This run uses the ASAP7 PDK with modified .lib files. The gates' delay, capacitance and power values were changed, so the results differ from those of the original ASAP7. The other PDK files (.lef, .gds, wire RC) are unchanged.

$ cat src/rtl/uart_rx_module.sv
// 8N1 UART receiver: 2-flop synchronizer, mid-bit sampling, one-cycle valid/frame_err pulses.
// Optional 8E1 framing with parity checking when UART_RX_PARITY_EN is defined.
module uart_rx_module #(
  parameter int CLKS_PER_BIT = 5208,
  parameter int CNT_W        = 16
) (
  input  logic       clk,
  input  logic       rst,
  input  logic       rx,
  output logic [7:0] data_out,
  output logic       valid,
  output logic       frame_err,
  output logic       parity_err,
  output logic       busy
);

  localparam logic [CNT_W-1:0] HALF_END = CNT_W'(CLKS_PER_BIT / 2 - 1);
  localparam logic [CNT_W-1:0] BIT_END  = CNT_W'(CLKS_PER_BIT - 1);

`ifdef UART_RX_PARITY_EN
  typedef enum logic [2:0] {IDLE, START, DATA, PARITY, STOP} state_t;
`else
  typedef enum logic [2:0] {IDLE, START, DATA, STOP} state_t;
`endif

  state_t           state_q, state_d;
  logic [CNT_W-1:0] cnt_q, cnt_d;
  logic [2:0]       bit_idx_q, bit_idx_d;
  logic [7:0]       shift_q, shift_d;
  logic [7:0]       data_out_q, data_out_d;
  logic             valid_q, valid_d;
  logic             frame_err_q, frame_err_d;
  logic             rx_meta_q, rx_s_q, rx_prev_q;
`ifdef UART_RX_PARITY_EN
  logic             parity_bad_q, parity_bad_d;
  logic             parity_err_q, parity_err_d;
`endif

  always_ff @(posedge clk or negedge rst) begin
    if (!rst) begin
      rx_meta_q <= 1'b1;
      rx_s_q    <= 1'b1;
      rx_prev_q <= 1'b1;
    end else begin
      rx_meta_q <= rx;
      rx_s_q    <= rx_meta_q;
      rx_prev_q <= rx_s_q;
    end
  end

  always_comb begin
    state_d     = state_q;
    cnt_d       = cnt_q + CNT_W'(1);
    bit_idx_d   = bit_idx_q;
    shift_d     = shift_q;
    data_out_d  = data_out_q;
    valid_d     = 1'b0;
    frame_err_d = 1'b0;
`ifdef UART_RX_PARITY_EN
    parity_bad_d = parity_bad_q;
    parity_err_d = 1'b0;
`endif
    case (state_q)
      IDLE: begin
        cnt_d = '0;
        // Re-arm only on a real 1->0 edge so a stuck-low line cannot retrigger.
        if (rx_prev_q && !rx_s_q) state_d = START;
      end
      START: begin
        if (cnt_q == HALF_END) begin
          cnt_d     = '0;
          bit_idx_d = 3'd0;
          state_d   = rx_s_q ? IDLE : DATA;
        end
      end
      DATA: begin
        if (cnt_q == BIT_END) begin
          cnt_d     = '0;
          shift_d   = {rx_s_q, shift_q[7:1]};
          bit_idx_d = bit_idx_q + 3'd1;
          if (bit_idx_q == 3'd7) begin
`ifdef UART_RX_PARITY_EN
            state_d = PARITY;
`else
            state_d = STOP;
`endif
          end
        end
      end
`ifdef UART_RX_PARITY_EN
      PARITY: begin
        if (cnt_q == BIT_END) begin
          cnt_d        = '0;
          parity_bad_d = (^shift_q) ^ rx_s_q;
          state_d      = STOP;
        end
      end
`endif
      STOP: begin
        if (cnt_q == BIT_END) begin
          cnt_d   = '0;
          state_d = IDLE;
          if (!rx_s_q) begin
            frame_err_d = 1'b1;
`ifdef UART_RX_PARITY_EN
          end else if (parity_bad_q) begin
            parity_err_d = 1'b1;
`endif
          end else begin
            valid_d    = 1'b1;
            data_out_d = shift_q;
          end
        end
      end
      default: state_d = IDLE;
    endcase
  end

  always_ff @(posedge clk or negedge rst) begin
    if (!rst) begin
      state_q     <= IDLE;
      cnt_q       <= '0;
      bit_idx_q   <= '0;
      shift_q     <= '0;
      data_out_q  <= '0;
      valid_q     <= 1'b0;
      frame_err_q <= 1'b0;
`ifdef UART_RX_PARITY_EN
      parity_bad_q <= 1'b0;
      parity_err_q <= 1'b0;
`endif
    end else begin
      state_q     <= state_d;
      cnt_q       <= cnt_d;
      bit_idx_q   <= bit_idx_d;
      shift_q     <= shift_d;
      data_out_q  <= data_out_d;
      valid_q     <= valid_d;
      frame_err_q <= frame_err_d;
`ifdef UART_RX_PARITY_EN
      parity_bad_q <= parity_bad_d;
      parity_err_q <= parity_err_d;
`endif
    end
  end

  assign data_out  = data_out_q;
  assign valid     = valid_q;
  assign frame_err = frame_err_q;
  assign busy      = (state_q != IDLE);
`ifdef UART_RX_PARITY_EN
  assign parity_err = parity_err_q;
`else
  assign parity_err = 1'b0;
`endif

endmodule

$ cat config.mk
export PLATFORM = asap7
export DESIGN_NAME = uart_rx_module
export DESIGN_NICKNAME = d
export VERILOG_FILES = /design/src/rtl/uart_rx_module.sv
export SDC_FILE = /design/constraint.sdc
export NUM_CORES = 1
export LEC_CHECK = 0
export BUFFER_PORTS_ARGS = -buffer_cell BUFx2_ASAP7_75t_R
export CAP_MARGIN = 20
export CORE_MARGIN = 1.2
export CORE_UTILIZATION = 35
export CORNER = WC
export CTS_BUF_LIST = BUFx4_ASAP7_75t_R BUFx8_ASAP7_75t_R BUFx16f_ASAP7_75t_R
export DETAILED_ROUTE_END_ITERATION = 10
export GPL_TIMING_DRIVEN = 0
export PLACE_DENSITY_LB_ADDON = 0.2
export SKIP_LAST_GASP = 1
export SLEW_MARGIN = 40
export SYNTH_ARGS = -nofsm -noshare
export SYNTH_HDL_FRONTEND = slang
export SYNTH_SLANG_ARGS = --single-unit
export TNS_END_PERCENT = 1
export WC_NLDM_LIB_FILES = /design/modified/asap7sc7p5t_AO_RVT_SS_nldm_211120.lib /design/modified/asap7sc7p5t_INVBUF_RVT_SS_nldm_220122.lib /design/modified/asap7sc7p5t_OA_RVT_SS_nldm_211120.lib /design/modified/asap7sc7p5t_SIMPLE_RVT_SS_nldm_211120.lib /design/modified/asap7sc7p5t_SEQ_RVT_SS_nldm_220123.lib
$ cat constraint.sdc
# times in ps, capacitances in fF
create_clock -name clk -period 1360 [get_ports clk]
set_input_delay 68 -clock clk [delete_from_list [all_inputs] [get_ports clk]]
set_output_delay 68 -clock clk [all_outputs]
set_load 1 [all_outputs]
$ cat asap7_excerpts/config.mk
# Excerpt of asap7/config.mk
# A value set with ?= is a default, which the design's own settings replace.
export DONT_USE_CELLS          = *x1p*_ASAP7* *xp*_ASAP7*
export DONT_USE_CELLS          += SDF* ICG*
export PLACE_DENSITY ?= 0.60
export MIN_ROUTING_LAYER       ?= M2
export MIN_CLK_ROUTING_LAYER   ?= M4
export MAX_ROUTING_LAYER       ?= M7
$ cat asap7_excerpts/tech.lef
# Excerpt of asap7/lef/asap7_tech_1x_201209.lef
LAYER M2
  TYPE ROUTING ;
  DIRECTION HORIZONTAL ;
  WIDTH 0.018 ;
  PITCH 0.045 0.036 ;
END M2
LAYER M3
  TYPE ROUTING ;
  DIRECTION VERTICAL ;
  PITCH 0.036 ;
  WIDTH 0.018 ;
END M3
LAYER M4
  TYPE ROUTING ;
  DIRECTION HORIZONTAL ;
  PITCH 0.048 ;
  WIDTH 0.024 ;
END M4
LAYER M5
  TYPE ROUTING ;
  DIRECTION VERTICAL ;
  PITCH 0.048 ;
  WIDTH 0.024 ;
END M5
LAYER M6
  TYPE ROUTING ;
  DIRECTION HORIZONTAL ;
  PITCH 0.064 ;
  WIDTH 0.032 ;
END M6
LAYER M7
  TYPE ROUTING ;
  DIRECTION VERTICAL ;
  PITCH 0.064 ;
  WIDTH 0.032 ;
  TYPE ROUTING ;
  DIRECTION VERTICAL ;
END M7
# Excerpt of asap7/lef/asap7sc7p5t_28_R_1x_220121a.lef
SITE asap7sc7p5t
  CLASS CORE ;
  SIZE 0.054 BY 0.270 ;
END asap7sc7p5t
$ cat asap7_excerpts/setRC.tcl
# Excerpt of asap7/setRC.tcl
# Resistance in kohm and capacitance in fF, per um of wire. Final timing uses extracted values instead.
set_layer_rc -layer M2 -resistance 4.62311E-02 -capacitance 1.84542E-01
set_layer_rc -layer M3 -resistance 3.63251E-02 -capacitance 1.53955E-01
set_layer_rc -layer M4 -resistance 2.03083E-02 -capacitance 1.89434E-01
set_layer_rc -layer M5 -resistance 1.93005E-02 -capacitance 1.71593E-01
set_layer_rc -layer M6 -resistance 1.18619E-02 -capacitance 1.76146E-01
set_layer_rc -layer M7 -resistance 1.25311E-02 -capacitance 1.47030E-01
set_wire_rc -signal -resistance 3.23151E-02 -capacitance 1.73323E-01
set_wire_rc -clock -resistance 5.13971E-02 -capacitance 1.44549E-01
$ cat asap7_excerpts/modified/cells.lib
/* modified .lib (not the original values) */
/* An excerpt, not the whole library; the values are the modified ones that the flow read. Cells:
   for some kinds of gate, the type with the most instances after synthesis. It also covers part of
   the worst setup path after synthesis. Delay tables are given for some arcs of that path, cut to
   the rows and columns near its slews and loads. Of an arc's conditions, only those that set its
   delay on the path are kept. The other tables are samples, cut to their first index points. All
   files have the units and conditions of the first. Everything else is left out. */
/* /design/modified/asap7sc7p5t_AO_RVT_SS_nldm_211120.lib (modified) */
library (asap7sc7p5t_AO_RVT_SS_nldm_211120) {
  delay_model : table_lookup;
  capacitive_load_unit (1,ff);
  leakage_power_unit : "1pW";
  time_unit : "1ps";
  voltage_unit : "1V";
  nom_voltage : 0.63;
  lu_table_template (delay_template_7x7_x1) {
    variable_1 : input_net_transition;
    variable_2 : total_output_net_capacitance;
  }
  power_lut_template (power_template_7x7_x1) {
    variable_1 : input_transition_time;
    variable_2 : total_output_net_capacitance;
  }
  cell (AOI21x1_ASAP7_75t_R) {
    area : 0.11664;
    leakage_power () {
      value : 2062;
    }
    pin (Y) {
      direction : output;
      function : "(!A1 * !B) + (!A2 * !B)";
      timing () {
        related_pin : "A1";
        timing_sense : negative_unate;
        timing_type : combinational;
        cell_rise (delay_template_7x7_x1) {
          index_1 ("5, 10");
          index_2 ("0.36, 0.72");
          values ( \
            "22.4028, 26.975", \
            "24.6141, 29.2197" \
          );
        }
      }
      internal_power () {
        related_pin : "B";
        when : "(!A1 * !A2)";
        rise_power (power_template_7x7_x1) {
          index_1 ("5, 10");
          index_2 ("0.36, 0.72");
          values ( \
            "0.216704, 0.219358", \
            "0.21297, 0.214377" \
          );
        }
      }
    }
    pin (A1) {
      direction : input;
      capacitance : 0.730909;
      rise_capacitance : 0.724775;
      fall_capacitance : 0.730909;
    }
    pin (A2) {
      direction : input;
      capacitance : 0.6286;
      rise_capacitance : 0.6286;
      fall_capacitance : 0.627003;
    }
    pin (B) {
      direction : input;
      capacitance : 0.757108;
      rise_capacitance : 0.757108;
      fall_capacitance : 0.75561;
    }
  }
}
/* /design/modified/asap7sc7p5t_INVBUF_RVT_SS_nldm_220122.lib (modified) */
library (asap7sc7p5t_INVBUF_RVT_SS_nldm_211120) {
  lu_table_template (delay_template_7x7_x1) {
    variable_1 : input_net_transition;
    variable_2 : total_output_net_capacitance;
  }
  cell (BUFx2_ASAP7_75t_R) {
    area : 0.0729;
    leakage_power () {
      value : 3055.16;
    }
    pin (Y) {
      direction : output;
      function : "A";
    }
    pin (A) {
      direction : input;
      capacitance : 0.359615;
      rise_capacitance : 0.359615;
      fall_capacitance : 0.359526;
    }
  }
  cell (BUFx3_ASAP7_75t_R) {
    area : 0.08748;
    pin (Y) {
      direction : output;
      function : "A";
      timing () {
        related_pin : "A";
        timing_sense : positive_unate;
        timing_type : combinational;
        cell_fall (delay_template_7x7_x1) {
          index_1 ("20, 40, 80");
          index_2 ("2.88, 5.76, 11.52");
          values ( \
            "37.4935, 43.826, 55.0268", \
            "45.2517, 51.6081, 62.8043", \
            "57.4791, 64.1138, 75.5601" \
          );
        }
      }
    }
    pin (A) {
      direction : input;
      capacitance : 0.417272;
      rise_capacitance : 0.417236;
      fall_capacitance : 0.417272;
    }
  }
  cell (INVx1_ASAP7_75t_R) {
    area : 0.04374;
    leakage_power () {
      value : 1244.6;
    }
    pin (Y) {
      direction : output;
      function : "!A";
      timing () {
        related_pin : "A";
        timing_sense : negative_unate;
        timing_type : combinational;
        cell_rise (delay_template_7x7_x1) {
          index_1 ("5, 10, 20");
          index_2 ("0.72, 1.44, 2.88");
          values ( \
            "15.7983, 23.251, 37.9671", \
            "18.6117, 26.1159, 40.8488", \
            "24.1839, 31.8458, 46.6118" \
          );
        }
      }
    }
    pin (A) {
      direction : input;
      capacitance : 0.555615;
      rise_capacitance : 0.555615;
      fall_capacitance : 0.554988;
    }
  }
}
/* /design/modified/asap7sc7p5t_OA_RVT_SS_nldm_211120.lib (modified) */
library (asap7sc7p5t_OA_RVT_SS_nldm_211120) {
  lu_table_template (delay_template_7x7_x1) {
    variable_1 : input_net_transition;
    variable_2 : total_output_net_capacitance;
  }
  cell (OAI21x1_ASAP7_75t_R) {
    area : 0.11664;
    leakage_power () {
      value : 1909.21;
    }
    pin (Y) {
      direction : output;
      function : "(!A1 * !A2) + (!B)";
      timing () {
        related_pin : "A1";
        timing_sense : negative_unate;
        timing_type : combinational;
        cell_rise (delay_template_7x7_x1) {
          index_1 ("5, 10, 20");
          index_2 ("0.72, 1.44");
          values ( \
            "17.2278, 22.5587", \
            "18.8361, 24.1417", \
            "22.2852, 27.6041" \
          );
        }
      }
    }
    pin (A1) {
      direction : input;
      capacitance : 0.73005;
      rise_capacitance : 0.73005;
      fall_capacitance : 0.723121;
    }
    pin (A2) {
      direction : input;
      capacitance : 0.620801;
      rise_capacitance : 0.620801;
      fall_capacitance : 0.619474;
    }
    pin (B) {
      direction : input;
      capacitance : 0.828968;
      rise_capacitance : 0.828314;
      fall_capacitance : 0.828968;
    }
  }
}
/* /design/modified/asap7sc7p5t_SIMPLE_RVT_SS_nldm_211120.lib (modified) */
library (asap7sc7p5t_SIMPLE_RVT_SS_nldm_211120) {
  lu_table_template (delay_template_7x7_x1) {
    variable_1 : input_net_transition;
    variable_2 : total_output_net_capacitance;
  }
  power_lut_template (power_template_7x7_x1) {
    variable_1 : input_transition_time;
    variable_2 : total_output_net_capacitance;
  }
  cell (AND2x2_ASAP7_75t_R) {
    area : 0.08748;
    leakage_power () {
      value : 3297.35;
    }
    pin (Y) {
      direction : output;
      function : "(A * B)";
      timing () {
        related_pin : "B";
        timing_sense : positive_unate;
        timing_type : combinational;
        cell_rise (delay_template_7x7_x1) {
          index_1 ("20, 40");
          index_2 ("1.44, 2.88");
          values ( \
            "56.5233, 66.2697", \
            "67.3457, 77.0524" \
          );
        }
      }
      internal_power () {
        related_pin : "B";
        rise_power (power_template_7x7_x1) {
          index_1 ("5, 10, 20");
          index_2 ("1.44, 2.88");
          values ( \
            "0.179114, 0.186918", \
            "0.176923, 0.184211", \
            "0.172343, 0.179092" \
          );
        }
      }
    }
    pin (A) {
      direction : input;
      capacitance : 0.371422;
      rise_capacitance : 0.371422;
      fall_capacitance : 0.362838;
    }
    pin (B) {
      direction : input;
      capacitance : 0.407022;
      rise_capacitance : 0.406607;
      fall_capacitance : 0.407022;
    }
  }
  cell (NAND2x1_ASAP7_75t_R) {
    area : 0.08748;
    leakage_power () {
      value : 1325.87;
    }
    pin (Y) {
      direction : output;
      function : "(!A) + (!B)";
      timing () {
        related_pin : "A";
        timing_sense : negative_unate;
        timing_type : combinational;
        cell_rise (delay_template_7x7_x1) {
          index_1 ("5, 10, 20");
          index_2 ("0.72, 1.44");
          values ( \
            "27.928, 36.7835", \
            "30.9956, 39.9273", \
            "37.5961, 46.4735" \
          );
        }
      }
    }
    pin (A) {
      direction : input;
      capacitance : 0.813911;
      rise_capacitance : 0.813911;
      fall_capacitance : 0.78533;
    }
    pin (B) {
      direction : input;
      capacitance : 0.813511;
      rise_capacitance : 0.81343;
      fall_capacitance : 0.813511;
    }
  }
  cell (NOR2x1_ASAP7_75t_R) {
    area : 0.08748;
    leakage_power () {
      value : 2678.01;
    }
    pin (Y) {
      direction : output;
      function : "(!A * !B)";
      timing () {
        related_pin : "A";
        timing_sense : negative_unate;
        timing_type : combinational;
        cell_rise (delay_template_7x7_x1) {
          index_1 ("5, 10, 20");
          index_2 ("0.72, 1.44");
          values ( \
            "14.7814, 19.7105", \
            "16.5114, 21.4771", \
            "19.5063, 24.5091" \
          );
        }
      }
    }
    pin (A) {
      direction : input;
      capacitance : 0.761566;
      rise_capacitance : 0.739605;
      fall_capacitance : 0.761566;
    }
    pin (B) {
      direction : input;
      capacitance : 0.77408;
      rise_capacitance : 0.77408;
      fall_capacitance : 0.772684;
    }
  }
  cell (OR3x1_ASAP7_75t_R) {
    area : 0.08748;
    pin (Y) {
      direction : output;
      function : "(A) + (B) + (C)";
      timing () {
        related_pin : "B";
        timing_sense : positive_unate;
        timing_type : combinational;
        cell_fall (delay_template_7x7_x1) {
          index_1 ("20, 40, 80");
          index_2 ("1.44, 2.88");
          values ( \
            "71.5952, 84.2349", \
            "77.709, 90.295", \
            "88.5185, 101.555" \
          );
        }
      }
    }
    pin (A) {
      direction : input;
      capacitance : 0.395409;
      rise_capacitance : 0.395409;
      fall_capacitance : 0.394876;
    }
    pin (B) {
      direction : input;
      capacitance : 0.36785;
      rise_capacitance : 0.363102;
      fall_capacitance : 0.36785;
    }
    pin (C) {
      direction : input;
      capacitance : 0.368225;
      rise_capacitance : 0.361793;
      fall_capacitance : 0.368225;
    }
  }
  cell (OR4x1_ASAP7_75t_R) {
    area : 0.10206;
    leakage_power () {
      value : 981.303;
    }
    pin (Y) {
      direction : output;
      function : "(A) + (B) + (C) + (D)";
    }
    pin (A) {
      direction : input;
      capacitance : 0.398871;
      rise_capacitance : 0.398871;
      fall_capacitance : 0.396842;
    }
    pin (B) {
      direction : input;
      capacitance : 0.367114;
      rise_capacitance : 0.362506;
      fall_capacitance : 0.367114;
    }
    pin (C) {
      direction : input;
      capacitance : 0.364214;
      rise_capacitance : 0.358522;
      fall_capacitance : 0.364214;
    }
    pin (D) {
      direction : input;
      capacitance : 0.377961;
      rise_capacitance : 0.37101;
      fall_capacitance : 0.377961;
    }
  }
  cell (TIEHIx1_ASAP7_75t_R) {
    area : 0.04374;
    leakage_power () {
      value : 1.46708;
    }
    pin (H) {
      direction : output;
      function : "1";
    }
  }
  cell (XOR2x2_ASAP7_75t_R) {
    area : 0.16038;
    leakage_power () {
      value : 6484.31;
    }
    pin (Y) {
      direction : output;
      function : "(A * !B) + (!A * B)";
      timing () {
        related_pin : "B";
        timing_sense : negative_unate;
        timing_type : combinational;
        when : "A";
        cell_rise (delay_template_7x7_x1) {
          index_1 ("40, 80, 160");
          index_2 ("1.44, 2.88");
          values ( \
            "90.4993, 99.5088", \
            "105.455, 114.442", \
            "126.608, 135.697" \
          );
        }
      }
    }
    pin (A) {
      direction : input;
      capacitance : 0.643914;
      rise_capacitance : 0.595465;
      fall_capacitance : 0.643914;
    }
    pin (B) {
      direction : input;
      capacitance : 0.684879;
      rise_capacitance : 0.684879;
      fall_capacitance : 0.678796;
    }
  }
}
/* /design/modified/asap7sc7p5t_SEQ_RVT_SS_nldm_220123.lib (modified) */
library (asap7sc7p5t_SEQ_RVT_SS_nldm_220123) {
  lu_table_template (delay_template_7x7) {
    variable_1 : input_net_transition;
    variable_2 : total_output_net_capacitance;
  }
  power_lut_template (passive_power_template_7x1) {
    variable_1 : input_transition_time;
  }
  cell (DFFASRHQNx1_ASAP7_75t_R) {
    area : 0.37908;
    leakage_power () {
      value : 3684.04;
    }
    pin (QN) {
      direction : output;
      function : "IQN";
      timing () {
        related_pin : "CLK";
        timing_sense : non_unate;
        timing_type : rising_edge;
        cell_fall (delay_template_7x7) {
          index_1 ("5, 10");
          index_2 ("0.72, 1.44, 2.88, 5.76");
          values ( \
            "114.894, 128.269, 148.568, 177.955", \
            "117.514, 130.919, 151.222, 180.589" \
          );
        }
      }
    }
    pin (CLK) {
      direction : input;
      capacitance : 0.303787;
      rise_capacitance : 0.303787;
      fall_capacitance : 0.303377;
      internal_power () {
        when : "(!D * !RESETN * !SETN * !QN)";
        rise_power (passive_power_template_7x1) {
          index_1 ("5, 10, 20");
          values ( \
            "0.420291, 0.417178, 0.412248" \
          );
        }
      }
    }
    pin (D) {
      direction : input;
      capacitance : 0.369468;
      rise_capacitance : 0.369468;
      fall_capacitance : 0.365185;
    }
    pin (RESETN) {
      direction : input;
      capacitance : 0.492817;
      rise_capacitance : 0.492817;
      fall_capacitance : 0.490746;
    }
    pin (SETN) {
      direction : input;
      capacitance : 0.718487;
      rise_capacitance : 0.718487;
      fall_capacitance : 0.71813;
    }
    ff (IQN,IQNN) {
      clear : "!SETN";
      clocked_on : "CLK";
      next_state : "!D";
      preset : "!RESETN";
    }
  }
}
The following results are with the modified .lib, not the original.
# Word level (Yosys, flattened, before mapping)
# Index checks and enable logic that the tools add are counted.
# classes
n_addsub,2
n_eq_ne,11
mux,19
reduce_logical,10
# op_table
operator,count
16-bit one-hot mux with 3 select lines,1
16-bit 2-to-1 mux,2
3-bit 2-to-1 mux,7
"16-bit by 1-bit adder with 16-bit output, second input constant",1
"16-bit by 12-bit == test with 1-bit output, second input constant",1
"16-bit by 13-bit == test with 1-bit output, second input constant",1
3-bit one-hot mux with 4 select lines,1
"2-bit != test, second input constant",5
"3-bit by 2-bit == test with 1-bit output, second input constant",2
1-bit 2-to-1 mux,6
3-bit one-hot mux with 2 select lines,1
3-bit AND reduction,2
5-bit AND reduction,1
"3-bit by 1-bit adder with 3-bit output, second input constant",1
"3-bit by 1-bit == test with 1-bit output, second input constant",1
"3-bit == test, second input constant",1
3-bit zero test,1
3-bit nonzero test,1
2-bit 2-to-1 mux,1
2-bit AND reduction,1
2-bit nonzero test,1
2-bit OR reduction,1
1-bit logical AND,1
1-bit zero test,1
# word_totals
reg_bits,43
input_bits,3
out_inout_bits,12
elab_cells,52

# Longest topological paths before layout
# logic_depth
depth_word,4
depth_mapped,8
mapped_depth_nobuf,5

# Worst setup path after synthesis
# Ideal clock, no wire load.
# synth_path
path_type,register to register
start,register cnt_q[2]
end,register cnt_q[13]
setup_time_ps,51.8
t_arrival_ps,621.3
required_time_ps,1308.2
slack_ps,686.9
stages_incl_launch_ff,7
n_path_buf,1
period_less_slack_ps,673.1
cell_sequence,DFFASRHQNx1 > OR5x1 > OR4x1 > BUFx3 > OR3x1 > XOR2x2 > AND2x2
# synth_via
elab_chain_len,3
word_cells_on_any_way,6
cone_classes,add/sub (1); eq/ne (2); mux (3)
# synth_lines
element,line_no,rtl
from (decl),27,"logic [CNT_W-1:0] cnt_q, cnt_d;"
from (signal assigned),134,cnt_q <= cnt_d;
16-bit by 1-bit adder with 16-bit output (tied with other cells),53,cnt_d = cnt_q + CNT_W'(1);
16-bit 2-to-1 mux (on tied branches),"70, 77, 100",
16-bit one-hot mux with 3 select lines (*),63,case (state_q)
named net cnt_d[13],27,
# Mark *: on every way through the listed nets, which the timed path passes. The rest lies on a longest branch.
# A chain may end at the register's enable or synchronous reset.

# Worst setup path in the final report
# layout_path
start,register cnt_q[4]
end,register cnt_q[13]
# The elaborated chain is that of the path after synthesis.

# The excerpt's cells in the synthesized netlist
# synth_cell_usage
lib_cell,count,area_um2
DFFASRHQNx1,42,15.921
INVx1,28,1.225
AND2x2,23,2.012
AOI21x1,16,1.866
BUFx2,13,0.948
NAND2x1,11,0.962
NOR2x1,6,0.525
OAI21x1,5,0.583
OR4x1,5,0.510
OR3x1,5,0.437
XOR2x2,3,0.481
BUFx3,1,0.087
TIEHIx1,1,0.044
types not in the excerpt (19),52,5.730
all cells,211,31.332

# Worst setup path after synthesis, arc by arc
# Ideal clock, no wire load.
# synth_path_start
path_type,register to register
launch_clk_at_ps,0.0
# synth_arcs
lib_cell,arc,edges,input_slew_ps,output_load_fF,arc_delay_ps
DFFASRHQNx1,CLK to QN,rise to fall,0.0,2.76,144.2
OR5x1,D to Y,fall to fall,84.2,2.41,135.2
OR4x1,D to Y,fall to fall,62.9,0.42,88.7
BUFx3,A to Y,fall to fall,29.3,3.52,42.5
OR3x1,B to Y,fall to fall,21.9,1.75,74.9
XOR2x2,B to Y,fall to rise,43.4,0.41,85.3
AND2x2,B to Y,rise to rise,22.0,0.37,50.4
# synth_path_end
t_arrival_ps,621.3
required_time_ps,1308.2
slack_ps,686.9

The following results are with the modified .lib, not the original.
==> impl_results.md <==
* Ranking of synthesized cells by area: DFFASRHQNx1 51%, AND2x2 6.4%, AOI21x1 6.0%, AND3x1 4.7%, INVx1 3.9%
* Initial Util at 0.363
* Layout fillers at ~470
* FMAX at between 1 and 1.5 GHz
* Cell count after placement at 333
* Unrepaired setup endpoints after global routing: false
* Internal at 0.0604 mW
* Buffer count from post-CTS setup fixing at 0
* Worst reg2reg path endpoint: cnt_q[13]
* CP Class: flop to flop
* WL M4 at 33 µm
* Slew Viols, Final at 0
* Period utilization at 0.519
* Layer carrying the most global-route usage: M2
* Top-count cell post-synth: DFFASRHQNx1
* CP Capture Type: flop
* Final Wtd Congestion at around 0.55
* Finished Core Util at 0.437
* Vias at roughly 2000
* ANT cells at 0
* Commonest cells post-synth: 42 x DFFASRHQNx1, 28 x INVx1, 23 x AND2x2
* Share of layout cells above drive strength 1 at 0.286
* Drt pass-1 iters at 3
* Hold WS at 24.4 ps
* DIE HEIGHT at 11.9 µm
* CTS buffer count at 5
* TritonCTS Sinks at 42
* Share of the synthesized area in the top cell type at 0.508
* DRT iter0 DRCs at 39
* Largest net degree at the start of global routing at between 40 and 50
* Wirelength per Cell at about 1.5 µm
* Clock Tree Buf Depth at 2
* Clock latency on the worst-skew pair at a little under 90 ps
* Slew @ Worst Pin at 116 ps
* DRC at 0
* Maximum VDD drop at approximately 0.55 mV
* Std-Cell Rows at 34
* DIE AREA at ~140 µm²
* M4 GRT Util at 0.0145
* Final WL at between 500 and 600 µm
* Clock share of power at 0.241
* Number of synthesized register bits at 42
* H-tree Lvls at 2
* Area growth, synth to finish at 20.2%
* Synthesis Warnings at 1
* CTS tree: built
* Status: completed
* Antenna-violating nets left at 0
* Cell Area, Synth at around 31 µm²
* Final Hold Viols at 0
* Fin nets at 282
* M3 wire len at between 200 and 250 µm
* Minimum clock period at roughly 710 ps
* Max Cap Viol at 0
* Switching share of power at 0.219
* R2r startpoint: cnt_q[4]
* Cell taking the most area after synthesis: DFFASRHQNx1
* Wire length on M2 at 211 µm
* Detailed placement HPWL at 357 µm
* Critical Path Fanout Max at 8
* Die Span X at between 10 and 15 µm
* Cell Pwr Density at approximately 2100 nW/µm²
* Grt ovf at 0
* M2 Use GR at 0.111
* Register area share after synthesis at 0.508
* Clk root buf: BUFx4
* Vias in the first global route at 1868
* Sum Neg Setup Slack at 0 ps
* Total track usage at 0.0478
* Worst r2r path cells at 6
* M3 Track Usage GR at 0.0942
* Num ports at 15
* Number of buffers added on ports at 13
* Hold/Removal Path Class: input pin to asynchronous set/reset pin
* Mapped Cells at about 210
* Skew final at 5.45 ps
* First-pass GRT wire length at 866 µm
* Final setup margin at 654 ps
* Final setup violation count at 0
* Ys async rst share at 1.00
* Critical path arrival at 755 ps
* Critical Path Source Type: flop
* Sequential Power Share at 0.511
* Vias per cell at between 5 and 6
* Fin cells at roughly 350
* Core area at 86.3 µm²
* Worst R2R Setup Slack at about 650 ps
* P_sw at between 0.015 and 0.02 mW
* Gate power share at 0.248
* Main synth FF type: DFFASRHQNx1
* Yosys cell types at 32
* CP required at 1410 ps
* Worst slew margin at 0.639
* Pre-CTS setup slack at 654 ps
* Syn_area_per_cell at 0.148 µm²
* LEAKAGE at 552 nW
* Clock Pin Slew Worst Setup and Hold Paths at 36 ps
==> how the worst max path moves through the flow <==
stage | start | to | slack, ps | depth (start not counted)
2_1_floorplan | cnt_q[2] | cnt_q[13] | 687 | 6
3_3_place_gp | cnt_q[2] | cnt_q[13] | 655 | 6
3_5_place_dp | cnt_q[2] | cnt_q[13] | 654 | 6
4_1_cts | cnt_q[2] | cnt_q[13] | 654 | 6
5_1_grt | cnt_q[7] | state_q[1] | 639 | 6
6_report | cnt_q[4] | cnt_q[13] | 654 | 6
==> logic make-up after synthesis <==
logic type	after synthesis	share of synthesized area
AO/OA/AOI/OAI	30	0.114
AND/OR/NAND/NOR	88	0.268
other	2	0.00279
buffers and inverters	43	0.0758
flip-flops	42	0.508
XOR/XNOR	6	0.0312
==> metal layers <==
layer,vias up,share of wire
M7,-,0
M6,0,0
M5,0,0.026
M4,13,0.065
M3,71,0.49
M2,1104,0.42
M1,782,-
==> power by group through the flow <==
stage	registers [mW]	logic (mW)	clock network [mW]
floorplan	0.0408	0.0152	0
global placement	0.0410	0.0185	0
detailed placement	0.0410	0.0185	0
CTS	0.0399	0.0188	0.0193
global route	0.0400	0.0205	0.0202
finish	0.0399	0.0194	0.0188
==> registers in the layout, indices dropped and copies added, names as in the netlist <==
name and cells:
cnt_q 16, rx_s_q 1, valid 1, shift_q 8, rx_prev_q 1, frame_err 1
rx_meta_q 1, bit_idx_q 3, data_out 8, state_q 2
==> timing repair <==
action                                  4_1_cts  5_1_grt
endpoints found under the setup margin        0        0
hold buffers                                  3        2
resized for setup                             0        0
hold endpoints to repair                     40        2
==> cell usage in the layout (no fill, tap or decap), types with 6 or more instances in the layout <==
cell type	n
TIEHIx1	42
AND3x1	17
BUFx2	30
AOI21x1	16
NOR2x1	6
INVx1	28
DFFASRHQNx1	42
NAND2x1	11
AND2x2	23
==> metrics by stage <==
step / area [µm²] / total power, mW
2_1_floorplan: 33.1 / 0.0560
3_3_place_gp: 36.1 / 0.0595
3_5_place_dp: 36.1 / 0.0595
4_1_cts: 37.0 / 0.0779
5_1_grt: 37.7 / 0.0806
6_report: 37.7 / 0.0780
==> cell type report <==
type,instances,area (µm²),share of cell area
clock inverter,3,0.190,0.00503
tie,43,1.88,0.0499
inverter,28,1.22,0.0325
tap,68,1.98,0.0527
clock buffer,5,0.510,0.0136
timing repair buffer,20,1.85,0.0492
multi-input combinational,124,12.9,0.344
buffer,15,1.15,0.0306
sequential,42,15.9,0.423
==> critical path: stages, from the launching register on <==
cell and delay, ps:
DFFASRHQNx1 171, OR5x1 142, OR4x1 92, BUFx3 45, OR3x1 79, XOR2x2 88, AND2x2 52
(Power assumes the default switching activity.)
